[src/rtl/prog_chain_pkg.sv]
// Shared types and sizing helpers for the programming-chain loader.
package prog_chain_pkg;

  typedef enum logic [1:0] {
    ST_IDLE = 2'd0,
    ST_LOAD = 2'd1,
    ST_DONE = 2'd2,
    ST_READ = 2'd3
  } state_e;

  function automatic int clog2(input int value);
    int w;
    int p;
    w = 32'sd0;
    p = 32'sd1;
    while (p < value) begin
      p = p * 32'sd2;
      w = w + 32'sd1;
    end
    return w;
  endfunction

  // Width of a counter that must hold 0..max_value inclusive.
  function automatic int cnt_width(input int max_value);
    return (clog2(max_value + 32'sd1) < 32'sd1) ? 32'sd1 : clog2(max_value + 32'sd1);
  endfunction

  function automatic int num_words(input int chain_len, input int word_w);
    return (chain_len + word_w - 32'sd1) / word_w;
  endfunction

  function automatic int tail_bits(input int chain_len, input int word_w);
    return chain_len - (num_words(chain_len, word_w) - 32'sd1) * word_w;
  endfunction

endpackage

[src/rtl/prog_word_serializer.sv]
// MSB-first load/shift buffer; the counter holds bits still to be shifted.
module prog_word_serializer
  import prog_chain_pkg::*;
#(
  parameter int WORD_W = 8,
  localparam int CNT_W = cnt_width(WORD_W)
) (
  input  logic              clk,
  input  logic              rst,
  input  logic              flush,
  input  logic              load,
  input  logic [WORD_W-1:0] word,
  input  logic [CNT_W-1:0]  len,
  output logic              serial_bit,
  output logic              empty,
  output logic              last_bit
);

  localparam logic [CNT_W-1:0] CNT_ONE = CNT_W'(1'b1);

  logic [WORD_W-1:0] word_r;
  logic [CNT_W-1:0]  cnt_r;

  // Buffer/counter update; a load on the final bit replaces it with no bubble.
  always_ff @(posedge clk) begin
    if (rst || flush) begin
      word_r <= '0;
      cnt_r  <= '0;
    end else if (load) begin
      word_r <= word;
      cnt_r  <= len;
    end else if (cnt_r != '0) begin
      word_r <= word_r << 1'b1;
      cnt_r  <= cnt_r - CNT_ONE;
    end else begin
      word_r <= word_r;
      cnt_r  <= cnt_r;
    end
  end

  // Discarded low bits are zero, so an empty buffer presents a 0 MSB.
  assign serial_bit = word_r[WORD_W-1];
  assign empty      = (cnt_r == '0);
  assign last_bit   = (cnt_r == CNT_ONE);

endmodule

[src/rtl/prog_chain_loader.sv]
// Serial configuration-chain loader. Optional non-destructive readback of
// the chain is built when PROG_READBACK_EN is defined.
module prog_chain_loader
  import prog_chain_pkg::*;
#(
  parameter int CHAIN_LEN = 20,
  parameter int WORD_W    = 8
) (
  input  logic              clk,
  input  logic              rst,
  input  logic              start,
  input  logic [WORD_W-1:0] cfg_data,
  input  logic              cfg_valid,
  output logic              cfg_ready,
  output logic              chain_in,
  output logic              chain_en,
  input  logic              chain_tail,
  output logic              busy,
  output logic              done
`ifdef PROG_READBACK_EN
  ,
  input  logic              rb_start,
  output logic [WORD_W-1:0] rb_data,
  output logic              rb_valid
`endif
);

  localparam int NUM_WORDS = num_words(CHAIN_LEN, WORD_W);
  localparam int TAIL_BITS = tail_bits(CHAIN_LEN, WORD_W);
  localparam int BIT_CW    = cnt_width(WORD_W);
  localparam int WRD_CW    = cnt_width(NUM_WORDS);

  localparam logic [BIT_CW-1:0] LEN_FULL   = BIT_CW'(WORD_W);
  localparam logic [BIT_CW-1:0] LEN_TAIL   = BIT_CW'(TAIL_BITS);
  localparam logic [WRD_CW-1:0] WORDS_ALL  = WRD_CW'(NUM_WORDS);
  localparam logic [WRD_CW-1:0] WORDS_LAST = WRD_CW'(NUM_WORDS - 1);
  localparam logic [WRD_CW-1:0] WRD_ONE    = WRD_CW'(1'b1);
  localparam logic [WORD_W-1:0] TAIL_MASK  = {WORD_W{1'b1}} << (WORD_W - TAIL_BITS);

  state_e              state_r;
  state_e              state_s;
  logic                start_ok_s;
  logic [WRD_CW-1:0]   words_r;
  logic                words_left_s;
  logic                last_word_s;
  logic                accept_s;
  logic [WORD_W-1:0]   load_word_s;
  logic [BIT_CW-1:0]   load_len_s;
  logic                ser_bit_s;
  logic                ser_empty_s;
  logic                ser_last_s;

  assign words_left_s = (words_r != WORDS_ALL);
  assign last_word_s  = (words_r == WORDS_LAST);
  assign cfg_ready    = (state_r == ST_LOAD) && (ser_empty_s || ser_last_s) && words_left_s;
  assign accept_s     = cfg_valid && cfg_ready;
  assign load_word_s  = last_word_s ? (cfg_data & TAIL_MASK) : cfg_data;
  assign load_len_s   = last_word_s ? LEN_TAIL : LEN_FULL;

  prog_word_serializer #(.WORD_W(WORD_W)) u_ser (
    .clk        (clk),
    .rst        (rst),
    .flush      (start_ok_s),
    .load       (accept_s),
    .word       (load_word_s),
    .len        (load_len_s),
    .serial_bit (ser_bit_s),
    .empty      (ser_empty_s),
    .last_bit   (ser_last_s)
  );

`ifdef PROG_READBACK_EN
  localparam int CL_CW = cnt_width(CHAIN_LEN);
  localparam logic [CL_CW-1:0]  CHAIN_LAST = CL_CW'(CHAIN_LEN - 1);
  localparam logic [CL_CW-1:0]  CL_ONE     = CL_CW'(1'b1);
  localparam logic [BIT_CW-1:0] BIT_LAST   = BIT_CW'(WORD_W - 1);
  localparam logic [BIT_CW-1:0] BIT_ONE    = BIT_CW'(1'b1);

  logic [CL_CW-1:0]  rd_cnt_r;
  logic [BIT_CW-1:0] rd_bit_r;
  logic [WORD_W-1:0] cap_r;
  logic [WORD_W-1:0] cap_s;
  logic [WORD_W-1:0] rb_data_r;
  logic              rb_valid_r;
  logic              rd_last_s;
  logic              rd_emit_s;

  assign rd_last_s = (rd_cnt_r == CHAIN_LAST);
  assign rd_emit_s = rd_last_s || (rd_bit_r == BIT_LAST);

  // Capture word with the current tail bit appended at the LSB.
  always_comb begin
    cap_s    = cap_r << 1'b1;
    cap_s[0] = chain_tail;
  end

  // Readback counters and word output; the final partial word is left-aligned.
  always_ff @(posedge clk) begin
    if (rst) begin
      rd_cnt_r   <= '0;
      rd_bit_r   <= '0;
      cap_r      <= '0;
      rb_data_r  <= '0;
      rb_valid_r <= 1'b0;
    end else if (state_r == ST_READ) begin
      cap_r      <= cap_s;
      rd_cnt_r   <= rd_last_s ? '0 : (rd_cnt_r + CL_ONE);
      rd_bit_r   <= rd_emit_s ? '0 : (rd_bit_r + BIT_ONE);
      rb_valid_r <= rd_emit_s;
      rb_data_r  <= rd_emit_s ? (cap_s << (BIT_LAST - rd_bit_r)) : rb_data_r;
    end else begin
      rd_cnt_r   <= '0;
      rd_bit_r   <= '0;
      cap_r      <= cap_r;
      rb_data_r  <= rb_data_r;
      rb_valid_r <= 1'b0;
    end
  end

  assign rb_data  = rb_data_r;
  assign rb_valid = rb_valid_r;
  assign chain_en = !ser_empty_s || (state_r == ST_READ);
  assign chain_in = (state_r == ST_READ) ? chain_tail : ser_bit_s;
`else
  logic tail_unused_s;
  assign tail_unused_s = chain_tail;
  assign chain_en      = !ser_empty_s;
  assign chain_in      = ser_bit_s;
`endif

  // State register.
  always_ff @(posedge clk) begin
    if (rst) begin
      state_r <= ST_IDLE;
    end else begin
      state_r <= state_s;
    end
  end

  // Next-state decode; start is honoured only from IDLE or DONE.
  always_comb begin
    state_s    = state_r;
    start_ok_s = 1'b0;
    case (state_r)
      ST_IDLE: begin
        if (start) begin
          state_s    = ST_LOAD;
          start_ok_s = 1'b1;
        end else begin
          state_s = ST_IDLE;
        end
      end
      ST_LOAD: begin
        if (!words_left_s && ser_last_s) begin
          state_s = ST_DONE;
        end else begin
          state_s = ST_LOAD;
        end
      end
      ST_DONE: begin
        if (start) begin
          state_s    = ST_LOAD;
          start_ok_s = 1'b1;
`ifdef PROG_READBACK_EN
        end else if (rb_start) begin
          state_s = ST_READ;
`endif
        end else begin
          state_s = ST_DONE;
        end
      end
`ifdef PROG_READBACK_EN
      ST_READ: begin
        if (rd_last_s) begin
          state_s = ST_DONE;
        end else begin
          state_s = ST_READ;
        end
      end
`endif
      default: begin
        state_s = ST_IDLE;
      end
    endcase
  end

  // Word counter: cleared on an accepted start, advanced per accepted word.
  always_ff @(posedge clk) begin
    if (rst || start_ok_s) begin
      words_r <= '0;
    end else if (accept_s) begin
      words_r <= words_r + WRD_ONE;
    end else begin
      words_r <= words_r;
    end
  end

  assign busy = (state_r == ST_LOAD) || (state_r == ST_READ);
  assign done = (state_r == ST_DONE) || (state_r == ST_READ);

endmodule

[config.mk]
export PLATFORM = ihp-sg13g2
export DESIGN_NAME = prog_chain_loader
export DESIGN_NICKNAME = d
export VERILOG_FILES = /design/src/rtl/prog_chain_pkg.sv /design/src/rtl/prog_word_serializer.sv /design/src/rtl/prog_chain_loader.sv
export SDC_FILE = /design/constraint.sdc
export NUM_CORES = 1
export LEC_CHECK = 0
export ABC_AREA = 1
export CAP_MARGIN = 20
export CORE_AREA = 25 25 88 91
export DETAILED_ROUTE_END_ITERATION = 10
export DIE_AREA = 0 0 113 116
export DONT_BUFFER_PORTS = 1
export RECOVER_POWER = 50
export REMOVE_ABC_BUFFERS = 1
export SYNTH_ARGS = -nofsm -noshare
export SYNTH_HDL_FRONTEND = slang
export SYNTH_SLANG_ARGS = --single-unit
[constraint.sdc]
create_clock -name clk -period 0.9 [get_ports clk]
set_input_delay 0.18 -clock clk [delete_from_list [all_inputs] [get_ports clk]]
set_output_delay 0.18 -clock clk [all_outputs]
set_load 0.01 [all_outputs]
---- Word-level counts from Yosys, hierarchy flattened ----
Index checks and enable logic that the tools add are counted.
storage, ports and cells
  bits of input ports ..................... 13
  output and inout port bits .............. 5
  register bits ........................... 16
operators by class
  reductions and logical operators ........ 15
  equality and inequality tests ........... 6
  $add $sub $neg .......................... 2
  mux-type cells .......................... 12
operators with widths
  cell                   number
  $mux W4                4
  $mux W8                2
  $eq A2 B2 Y1 const B   3
  $pmux W2 S3            1
  $eq A4 B1 Y1 const B   1
  $logic_and A1 B1 Y1    4
  $logic_not A4 Y1       1
  $logic_or A1 B1 Y1     4
  $mux W2                2
  $reduce_bool A4 Y1     1
  $sub A4 B1 Y4 const B  1
  $mux W1                3
  $add A2 B1 Y2 const B  1
  $eq A2 B1 Y1 const B   1
  $logic_not A1 Y1       2
  $logic_not A2 Y1       1
  $ne A2 B2 Y1 const B   1
  $reduce_bool A2 Y1     1
  $reduce_or A2 Y1       1

---- Longest topological paths before layout ----
Gate-level depths: netlist of the first run.
  depth after elaboration ................. 6
  mapped depth ............................ 9

---- Cells and area by module ----
Synthesis of the first run repeated with hierarchy kept, for this count alone.
unflattened totals
  cell total of the unflattened synthesis .. 135
  area total of the unflattened synthesis .. 1,816.2 sq um
by module, submodules not included
  module                sequential area each (sq um)  area each (sq um)  cells an instance  instances
  prog_word_serializer  587.9                         1,310.0            93                 1
  prog_chain_loader     196.0                         506.2              42                 1

---- Worst setup path after synthesis of the first run ----
Ideal clock, no wire load.
  path kind ............................... reg-to-reg
  start ................................... register state_r[0]
  end ..................................... register u_ser.word_r[0]
  slack ................................... 0.006 ns
  buffers on the path ..................... 0
  data required time ...................... 0.770 ns
  arrival ................................. 0.763 ns
  cell stages (with the launch flop) ...... 7
  path through ............................ dfrbpq_1 -> inv_4 -> nor2_2 -> nand2_2 -> nor3_2 -> nand3_1 -> a21oi_1
between the ends
  longest elaborated chain between the ends .. 5
  elaborated cells on any way between the ends .. 11
  classes of those cells .................. eq/ne: 2; mux: 2; reduce/logical: 7
RTL lines
  item                                                  RTL line                    text
  from (decl)                                           prog_chain_loader.sv:40     state_e state_r;
  from (signal assigned)                                prog_chain_loader.sv:136    state_r <= state_s;
  $eq A2 B1 Y1                                          prog_chain_loader.sv:55     assign cfg_ready = (state_r == ST_LOAD) && (ser_empty_s || ser_last_s) && words_left_s;
  $logic_and A1 B1 Y1 (2 in series)                     prog_chain_loader.sv:55
  $logic_and A1 B1 Y1                                   prog_chain_loader.sv:56     assign accept_s = cfg_valid && cfg_ready;
  $mux W8 / $reduce_bool A2 Y1 (equally long branches)  --
  to (signal assigned)                                  prog_word_serializer.sv:30  word_r <= word;
  to (signal assigned)                                  prog_word_serializer.sv:33  word_r <= word_r << 1'b1;
  to (signal assigned)                                  prog_word_serializer.sv:36  word_r <= word_r;
  to (decl)                                             prog_word_serializer.sv:21  logic [WORD_W-1:0] word_r;
Several ways; a longest one is shown, not always the timed one.
A chain may end at the register's enable or synchronous reset.

---- Worst setup path in the final report of the first run ----
  start ................................... register state_r[1]
  end ..................................... register u_ser.word_r[0]
The elaborated chain is that of the path after synthesis.

==> results of run 1 <==
-- through the flow --
step | instances | hold WS, ps | TNS, ps
floorplan | 136 | 288 | -945
global placement | 160 | 298 | -51.4
detailed placement | 160 | 301 | -174
CTS | 169 | 112 | -844
global route | 176 | 104 | -2200
finish | 176 | 114 | -953
-- flip-flops by register name (all words and copies together) (netlist names) --
signal,cells
words_r,2
state_r,2
u_ser.cnt_r,4
u_ser.word_r,8
-- Yosys cell counts --
cell / number
sg13g2_o21ai_1: 5
sg13g2_tiehi: 1
sg13g2_buf_2: 1
sg13g2_nor2b_1: 1
sg13g2_xnor2_1: 1
sg13g2_xor2_1: 1
sg13g2_inv_4: 1
sg13g2_buf_8: 1
sg13g2_nor2_2: 2
sg13g2_nand4_1: 1
sg13g2_nor3_2: 2
sg13g2_nand2_1: 23
sg13g2_inv_2: 2
sg13g2_nor2_1: 11
sg13g2_a21oi_1: 12
sg13g2_dfrbpq_1: 16
sg13g2_nand3_1: 14
sg13g2_buf_4: 1
sg13g2_inv_1: 18
sg13g2_nor3_1: 5
sg13g2_nand3b_1: 2
sg13g2_nand2_2: 3
-- cells by family (layout without fill, tap and decap cells) --
kind of cell    Yosys count  after routing  share of synthesized area, %
buf+inv                  24             61                          10.1
compound gates           17             17                          9.09
flops                    16             16                          46.2
simple gates             64             64                          32.5
xor+xnor                  2              2                          1.71
other cells               1             16                         0.428
-- worst max-delay path, delay by kind of cell, from the launching register on --
kind | cells | cell delay, ps
and+or+nand+nor | 4 | 310
buffers and inverters | 3 | 280
DFF | 1 | 200
AOI/OAI and AO/OA | 1 | 80
-- cells in the final DEF, fill, tap and decap left out, drive strengths merged --
cell / Yosys / routed
a21oi: 12 / 12
buf: 3 / 40
dfrbpq: 16 / 16
inv: 21 / 21
nand2: 26 / 26
nand3: 14 / 14
nand3b: 2 / 2
nand4: 1 / 1
nor2: 13 / 13
nor2b: 1 / 1
nor3: 7 / 7
o21ai: 5 / 5
tiehi: 1 / 16
xnor2: 1 / 1
xor2: 1 / 1
-- power by group through the flow --
stage / sequential, mW / combinational [mW] / clock (mW)
floorplan: 1.05 / 0.171 / 0
CTS: 1.03 / 0.286 / 0.282
global placement: 1.05 / 0.260 / 0
global route: 1.04 / 0.352 / 0.316
finish: 1.04 / 0.311 / 0.271
detailed placement: 1.05 / 0.263 / 0
-- what timing repair did --
item | 4_1_cts | 5_1_grt
gates cloned | 0 | 0
gates resized for setup | 9 | 7
setup endpoints to repair | 14 | 14
setup buffers | 5 | 7
pin swaps | 3 | 6
-- worst paths after layout --
kind                           startpoint                           end  depth (start not counted)
max reg2reg         state_r[1]$_SDFF_PP0_  u_ser.word_r[0]$_SDFFE_PP0P_                          8
min reg2reg  u_ser.word_r[5]$_SDFFE_PP0P_  u_ser.word_r[5]$_SDFFE_PP0P_                          2
max                 state_r[1]$_SDFF_PP0_  u_ser.word_r[0]$_SDFFE_PP0P_                          8
min                           cfg_data[0]  u_ser.word_r[0]$_SDFFE_PP0P_                          2
-- metal layers --
metal / vias up / track usage, %
Metal1: 497 / -
Metal2: 376 / 8.79
Metal3: 13 / 5.82
Metal4: 0 / 0
Metal5: - / 0
-- cell type report --
cell class	count	area (um^2)
multi-input cells	83	766
inverters	21	127
flip-flops and latches	16	789
tie cells	16	116
clock buffers	5	45.4
repair buffers	35	312
fillers	245	1850
==> impl_metrics.json, run 1 <==
{
  "fin_worst_skew_ps": 6.89,
  "design.portCount": 18,
  "synth_cells": 124,
  "cp_data_required_time_ps": 960,
  "antenna_found_initial": 0,
  "initial_standard_cell_utilization_of_the_core_pct": 42.3,
  "netlist-cell-type-count": 22,
  "utilization_pct": 53.8,
  "post-synth-top-area-cell": "sg13g2_dfrbpq_1",
  "viasPerCell": 5.03,
  "layout.nets": 191,
  "worst_slew_pin_slew_ps": 201,
  "p_per_area_mw_per_mm2": 751,
  "power.share.switching_pct": 21.8,
  "top_metal_layer_carrying_routed_signals": "Metal4",
  "clock_power_share_pct": 16.7,
  "crit_path_start_kind": "flip-flop",
  "seqPwrFrac_pct": 64.0,
  "max_freq_mhz": 995,
  "floorplan_die_area_mm2": 0.0131,
  "cpPeakStageDelay_ps": 200,
  "synth.yosys.seq_area_share_pct": 46.2,
  "tritoncts_clock_tree": "built",
  "rsz0062_at_grt": "yes",
  "metal2Wirelength_mm": 1.76,
  "via_count_of_the_first_global_routing_pass": 882,
  "timing.critical_path.slowest_stage_cell": "sg13g2_dfrbpq_2",
  "worst-setup-path-type": "reg2reg",
  "hpwl_mm": 2.47,
  "cts.path.max_buffers": 2,
  "area_delta_synth_final_pct": 27.1,
  "netlist_area_pre_place_mm2": 0.00170,
  "grt_first_pass_wirelength_mm": 5.08,
  "drcViolationCount": 0,
  "tritoncts_buffer_count": 5,
  "die_height_um": 116,
  "floorplan.rows": 17,
  "report.power.total_mw": 1.62,
  "detailed_place.area_mm2": 0.00197,
  "antenna_cells_inserted": 0,
  "cp.arrival_ps": 1060,
  "metal3_length_mm": 1.36,
  "grt_util_all_layers_pct": 3.59,
  "well_tap_count": 0,
  "path_max_fanout": 8,
  "syn-mean-instance-area_um2": 13.7,
  "net-switching-power_mw": 0.353,
  "drive_above_1_share_pct": 19.3,
  "cts_max_level": 2,
  "timing.critical_path.to_type": "flip-flop",
  "period_minus_slack_ps": 1000,
  "synthDominantCellAreaShare_pct": 46.2,
  "core_mm2": 0.00401,
  "holdBufCountCts": 0,
  "failed_checks": "setup timing",
  "avgRoutedWirePerCell_um": 18.0,
  "ant_nets": 0,
  "detail_route.wirelength_mm": 3.16,
  "yosys_warnings": 1,
  "cap_viol_max_count": 0,
  "routed-via-count": 886,
  "power.leakage_nw": 123,
  "slew_headroom_pct": 92.0,
  "number_of_iterations_in_the_first_detailed_routing_pass": 4,
  "placement.setup.worst_slack_ps": -51.0,
  "gp_congestion": 0.502,
  "synth.ff_latch_count": 16,
  "dr.first_iter.drc_count": 46,
  "dieWidth_um": 113,
  "io_buffer_count": 0,
  "worst_path_cell_chain": "buf_2 > nor2_2 > nand2_2 > buf_1 > nor3_2 > buf_8 > nand3_1 > a21oi_1",
  "p_comb_share_pct": 19.2,
  "outcome": "complete, but fails checks",
  "finalHoldViolations": 0,
  "clk_latency_ps": 190,
  "post-route-cell-area_mm2": 0.00216,
  "internal-power_mw": 1.26,
  "min-delay-path-class": "in2reg",
  "pin_count_of_the_biggest_net_entering_global_routing": 9,
  "timing.final.setup_violations": 14,
  "setup.reg_to_reg.worst_slack_ps": -100,
  "cts.sink_count": 16,
  "synthTopCellsByArea": "sg13g2_dfrbpq_1 (46%), sg13g2_nand2_1 (9.8%), sg13g2_nand3_1 (7.5%), sg13g2_a21oi_1 (6.4%), sg13g2_inv_1 (5.8%)",
  "vdd.ir_drop.worst_v": 0.0103,
  "gr-total-overflow": 0,
  "min_period_over_period_pct": 112,
  "clock_tree.root_cell": "sg13g2_buf_2",
  "drv_fanout": 0,
  "cts.clk_slew.worst_paths_ps": 50,
  "setup_ws_ps": -105,
  "metal4_wirelength_um": 40,
  "slew_violations": 0
}
Note: power is estimated with default switching activity, not from simulation.
==> run 2, diff against run 1 <==
- RECOVER_POWER: 50 -> 100
- REMOVE_ABC_BUFFERS: 1 -> unset
==> impl_metrics.json, run 2 (synthesis results as in run 1) <==
{
  "outcome": "complete, but fails checks",
  "failed_checks": "setup timing",
  "slew_headroom_pct": 90.1,
  "pin_count_of_the_biggest_net_entering_global_routing": 9,
  "period_minus_slack_ps": 945,
  "cap_viol_max_count": 0,
  "slew_violations": 0,
  "finalHoldViolations": 0,
  "dr.first_iter.drc_count": 35,
  "clock_tree.root_cell": "sg13g2_buf_2",
  "gp_congestion": 0.492,
  "core_mm2": 0.00401,
  "hpwl_mm": 2.37,
  "fin_worst_skew_ps": 3.53,
  "gr-total-overflow": 0,
  "holdBufCountCts": 0,
  "timing.final.setup_violations": 11,
  "top_regs": "u_ser.word_r (8), u_ser.cnt_r (4)",
  "detailed_place.area_mm2": 0.00193,
  "vdd.ir_drop.worst_v": 0.00504,
  "cts.clk_slew.worst_paths_ps": 50,
  "cts.sink_count": 16,
  "post-place-cells": 154,
  "routed-via-count": 827,
  "io_buffer_count": 0,
  "well_tap_count": 0,
  "cpPeakStageDelay_ps": 190,
  "cp.arrival_ps": 1020,
  "viasPerCell": 4.98,
  "regMostFlops": "u_ser.word_r",
  "metal3_length_mm": 1.25,
  "min-delay-path-class": "in2reg",
  "footprint_of_the_multi_input_gates_um2": 804,
  "die_height_um": 116,
  "drcViolationCount": 0,
  "floorplan_die_area_mm2": 0.0131,
  "rsz0062_at_grt": "yes",
  "number_of_iterations_in_the_first_detailed_routing_pass": 2,
  "grt_util_all_layers_pct": 3.49,
  "floorplan.rows": 17,
  "metal2Wirelength_mm": 1.80,
  "ff_latch_area_um2": 791,
  "avgRoutedWirePerCell_um": 18.6,
  "final-instance-count-excl-fill": 166,
  "cts.path.max_buffers": 2,
  "cts_max_level": 2,
  "largest_register_ff_count": 8,
  "metal4_wirelength_um": 40,
  "worst-setup-path-type": "reg2reg",
  "timing.critical_path.to_type": "flip-flop",
  "path_max_fanout": 8,
  "mostFrequentLayoutCells": "sg13g2_nand2_1 (18), sg13g2_inv_1 (17), sg13g2_tiehi (16), sg13g2_buf_1 (15), sg13g2_nand3_1 (14)",
  "tritoncts_clock_tree": "built",
  "power.leakage_nw": 127,
  "setup_ws_ps": -44.7,
  "min_period_over_period_pct": 105,
  "max_freq_mhz": 1060,
  "placement.setup.worst_slack_ps": -59.2,
  "area_delta_synth_final_pct": 24.7,
  "post-route-cell-area_mm2": 0.00212,
  "timing.critical_path.slowest_stage_cell": "sg13g2_dfrbpq_2",
  "crit_path_start_kind": "flip-flop",
  "setup.reg_to_reg.worst_slack_ps": -40,
  "setup-tns-final_ps": -202,
  "drive_above_1_share_pct": 26.5,
  "grt_first_pass_wirelength_mm": 4.82,
  "ant_nets": 0,
  "dieWidth_um": 113,
  "num-fill-cells": 242,
  "cp_data_required_time_ps": 970,
  "drv_fanout": 0,
  "antenna_cells_inserted": 0,
  "detail_route.wirelength_mm": 3.09,
  "layout_commonest_cell": "sg13g2_nand2_1",
  "worst_path_cell_chain": "buf_1 > nor3_2 > nand3_1 > buf_2 > buf_1 > nand3_1 > a21oi_2",
  "p_per_area_mw_per_mm2": 763,
  "initial_standard_cell_utilization_of_the_core_pct": 42.3,
  "layout.nets": 181,
  "design.portCount": 18,
  "clk_latency_ps": 180,
  "worst_slew_pin_slew_ps": 247,
  "antenna_found_initial": 0,
  "hold_ws_ps": 113,
  "tritoncts_buffer_count": 5,
  "via_count_of_the_first_global_routing_pass": 842
}
==> run 2: final cells by class <==
class                      instances  share of cell area (%)
clock buffer                       5                    2.14
inverter                          21                    5.92
multi-input combinational         83                    38.0
sequential                        16                    37.4
tie                               16                    5.49
timing repair buffer              25                    11.1
==> run 2: worst max-delay path: cells and delay by family (launching register included) <==
family	cells	cell delay, ps
AOI/OAI and AO/OA	1	60
buffers and inverters	3	310
DFF	1	190
and+or+nand+nor	3	280
==> run 2: stage by stage <==
step	utilization, %	power [mW]
4_1_cts	51.9	1.62
5_1_grt	52.8	1.71
3_3_place_gp	48.1	1.31
6_report	52.8	1.61
2_1_floorplan	-	1.24
3_5_place_dp	48.1	1.31
==> run 2: layer usage <==
layer   global-route usage [%]  vias up  share of wire, %
Metal1                       -      475                 -
Metal2                    9.00      349                58
Metal3                    5.32        3                40
Metal4                       0        0               1.3
Metal5                       0        -                 0
==> run 2: final timing paths <==
check,end,startpoint,depth (start not counted)
worst min-delay path,u_ser.word_r[0]$_SDFFE_PP0P_,cfg_data[0],2
worst min register to register,u_ser.word_r[6]$_SDFFE_PP0P_,u_ser.word_r[6]$_SDFFE_PP0P_,2
worst max register to register,u_ser.word_r[4]$_SDFFE_PP0P_,u_ser.cnt_r[1]$_SDFFE_PP0P_,7
worst max-delay path,u_ser.word_r[4]$_SDFFE_PP0P_,u_ser.cnt_r[1]$_SDFFE_PP0P_,7
==> run 2: power by group <==
part / switching [mW] / total, mW / internal [mW]
clock network: 0.150 / 0.259 / 0.110
logic: 0.178 / 0.318 / 0.140
registers: 0.0158 / 1.04 / 1.02
==> run 2: what timing repair did <==
| action | 4_1_cts | 5_1_grt |
|---|---|---|
| endpoints found under the setup margin | 10 | 14 |
| resized for setup | 14 | 11 |
| setup buffers | 6 | 1 |
| pin swaps | 5 | 7 |
==> run 3, diff against run 2 <==
- SETUP_SLACK_MARGIN: unset -> 0.05
==> impl_metrics.json, run 3 (synthesis results as in run 1) <==
{
  "well_tap_count": 0,
  "regMostFlops": "u_ser.word_r",
  "cts.clk_slew.worst_paths_ps": 50,
  "timing.critical_path.mode_cell": "sg13g2_nand2_2",
  "cp_top_family": "simple AND/OR/NAND/NOR gates",
  "period_minus_slack_ps": 987,
  "timing.final.setup_violations": 10,
  "drive_above_1_share_pct": 31.8,
  "die_height_um": 116,
  "cp_data_required_time_ps": 960,
  "slew_violations": 0,
  "detail_route.wirelength_mm": 3.31,
  "routed-via-count": 861,
  "min_period_over_period_pct": 110,
  "timing.critical_path.slowest_stage_cell": "sg13g2_dfrbpq_2",
  "holdBufCountCts": 0,
  "layout_commonest_cell": "sg13g2_buf_1",
  "cts.path.max_buffers": 2,
  "report.power.total_mw": 1.68,
  "tritoncts_buffer_count": 5,
  "gr-total-overflow": 0,
  "pin_count_of_the_biggest_net_entering_global_routing": 9,
  "floorplan.rows": 17,
  "grt_util_metal2_pct": 9.39,
  "design.portCount": 18,
  "max_freq_mhz": 1010,
  "rsz0062_at_grt": "yes",
  "detailed_place.area_mm2": 0.00195,
  "grt_first_pass_wirelength_mm": 5.10,
  "number_of_iterations_in_the_first_detailed_routing_pass": 4,
  "power.leakage_nw": 117,
  "viasPerCell": 4.89,
  "worst_slew_pin_slew_ps": 205,
  "layout.nets": 189,
  "tritoncts_clock_tree": "built",
  "path_max_fanout": 3,
  "critPathBufInv": 3,
  "timing.critical_path.to_type": "flip-flop",
  "globalRoutemetal4Util_pct": 0,
  "clock_tree.root_cell": "sg13g2_buf_2",
  "ant_nets": 0,
  "antenna_found_initial": 0,
  "area_delta_synth_final_pct": 32.5,
  "drcViolationCount": 0,
  "hpwl_mm": 2.40,
  "finalHoldViolations": 0,
  "vdd.ir_drop.worst_v": 0.00402,
  "clk_latency_ps": 190,
  "io_buffer_count": 0,
  "slew_headroom_pct": 91.8,
  "utilization_pct": 56.1,
  "core_mm2": 0.00401,
  "failed_checks": "setup timing",
  "cts.sink_count": 16,
  "worst-setup-path-type": "reg2reg",
  "gr-usage-metal3_pct": 5.21,
  "initial_standard_cell_utilization_of_the_core_pct": 42.3,
  "num-fill-cells": 245,
  "min-delay-path-class": "in2reg",
  "gr-max-usage-layer": "Metal2",
  "setup_ws_ps": -86.8,
  "worst_path_cell_chain": "nor2_2 > nand3b_1 > buf_2 > buf_1 > buf_2 > nand2_2 > nand2_2 > nand2_2 > a21oi_2",
  "p_per_area_mw_per_mm2": 749,
  "fin_worst_skew_ps": 8.00,
  "dr.first_iter.drc_count": 53,
  "floorplan_die_area_mm2": 0.0131,
  "gp_congestion": 0.488,
  "cp.arrival_ps": 1050,
  "cpPeakStageDelay_ps": 200,
  "outcome": "complete, but fails checks",
  "antenna_cells_inserted": 0,
  "grt_util_all_layers_pct": 3.55,
  "crit_path_start_kind": "flip-flop",
  "dieWidth_um": 113,
  "mostFrequentLayoutCells": "sg13g2_buf_1 (24), sg13g2_nand2_2 (17), sg13g2_inv_1 (17), sg13g2_tiehi (16), sg13g2_nand3_1 (14)",
  "avgRoutedWirePerCell_um": 18.8,
  "placement.setup.worst_slack_ps": -16.0,
  "post-route-cell-area_mm2": 0.00225,
  "cap_viol_max_count": 0,
  "via_count_of_the_first_global_routing_pass": 833,
  "setup-tns-final_ps": -442,
  "drv_fanout": 0,
  "top_regs": "u_ser.word_r (8), u_ser.cnt_r (4)",
  "largest_register_ff_count": 8,
  "cts_max_level": 2
}
[run 3: cell types whose count changed in the layout (fill, tap and decap cells not counted)]
cell            delta
sg13g2_buf_4       +2
sg13g2_inv_2       -1
sg13g2_buf_1       +9
sg13g2_a21oi_1     -2
sg13g2_inv_4       +1
sg13g2_nand2_1     -9
sg13g2_a21oi_2     +2
sg13g2_nand2_2     +9
sg13g2_buf_2       -1
[run 3: metal layers]
layer,wire [um],vias to the layer above,share of wire (%)
Metal5,0,-,0
Metal1,-,492,-
Metal3,1220,18,37
Metal2,2020,351,61
Metal4,72,0,2.2
[run 3: per-stage QoR]
stage                     hold WS (ps)  cells
final                              116    176
after global routing               104    176
after CTS                          106    171
after detailed placement           303    157
after global placement             294    157
after floorplan                    286    139
[run 3: path summary, 6_finish.rpt]
kind / startpoint / to / slack, ps / cells past startpoint
max: u_ser.cnt_r[3]$_SDFFE_PP0P_ / u_ser.word_r[5]$_SDFFE_PP0P_ / -90 / 9
min reg2reg: u_ser.word_r[0]$_SDFFE_PP0P_ / u_ser.word_r[0]$_SDFFE_PP0P_ / 320 / 2
min: cfg_data[0] / u_ser.word_r[0]$_SDFFE_PP0P_ / 120 / 2
max reg2reg: u_ser.cnt_r[3]$_SDFFE_PP0P_ / u_ser.word_r[5]$_SDFFE_PP0P_ / -90 / 9
[run 3: report_power, final]
part           switching [mW]  internal, mW  total (mW)
Combinational           0.197         0.158       0.355
Clock                   0.157         0.135       0.291
Sequential             0.0166          1.02        1.04
Total                   0.371          1.31        1.68
[run 3: final cells by class]
type	count	area, um^2	area share (%)
multi-input cells	83	847	37.7
flip-flops and latches	16	791	35.2
repair buffers	33	305	13.6
inverters	21	129	5.73
tie cells	16	116	5.17
clock buffers	7	59.9	2.66
[run 3: worst register-to-register path, stage delays in order (launching register included)]
cell and delay [ps]:
sg13g2_dfrbpq_2 200, sg13g2_nor2_2 80, sg13g2_nand3b_1 130, sg13g2_buf_2 110
sg13g2_buf_1 60, sg13g2_buf_2 90, sg13g2_nand2_2 40, sg13g2_nand2_2 50
sg13g2_nand2_2 40, sg13g2_a21oi_2 60
[run 3: repair_timing]
| action | 4_1_cts | 5_1_grt |
|---|---|---|
| setup buffers | 7 | 5 |
| resized for setup | 25 | 14 |
| setup endpoints to repair | 14 | 15 |
| pin swaps | 7 | 11 |
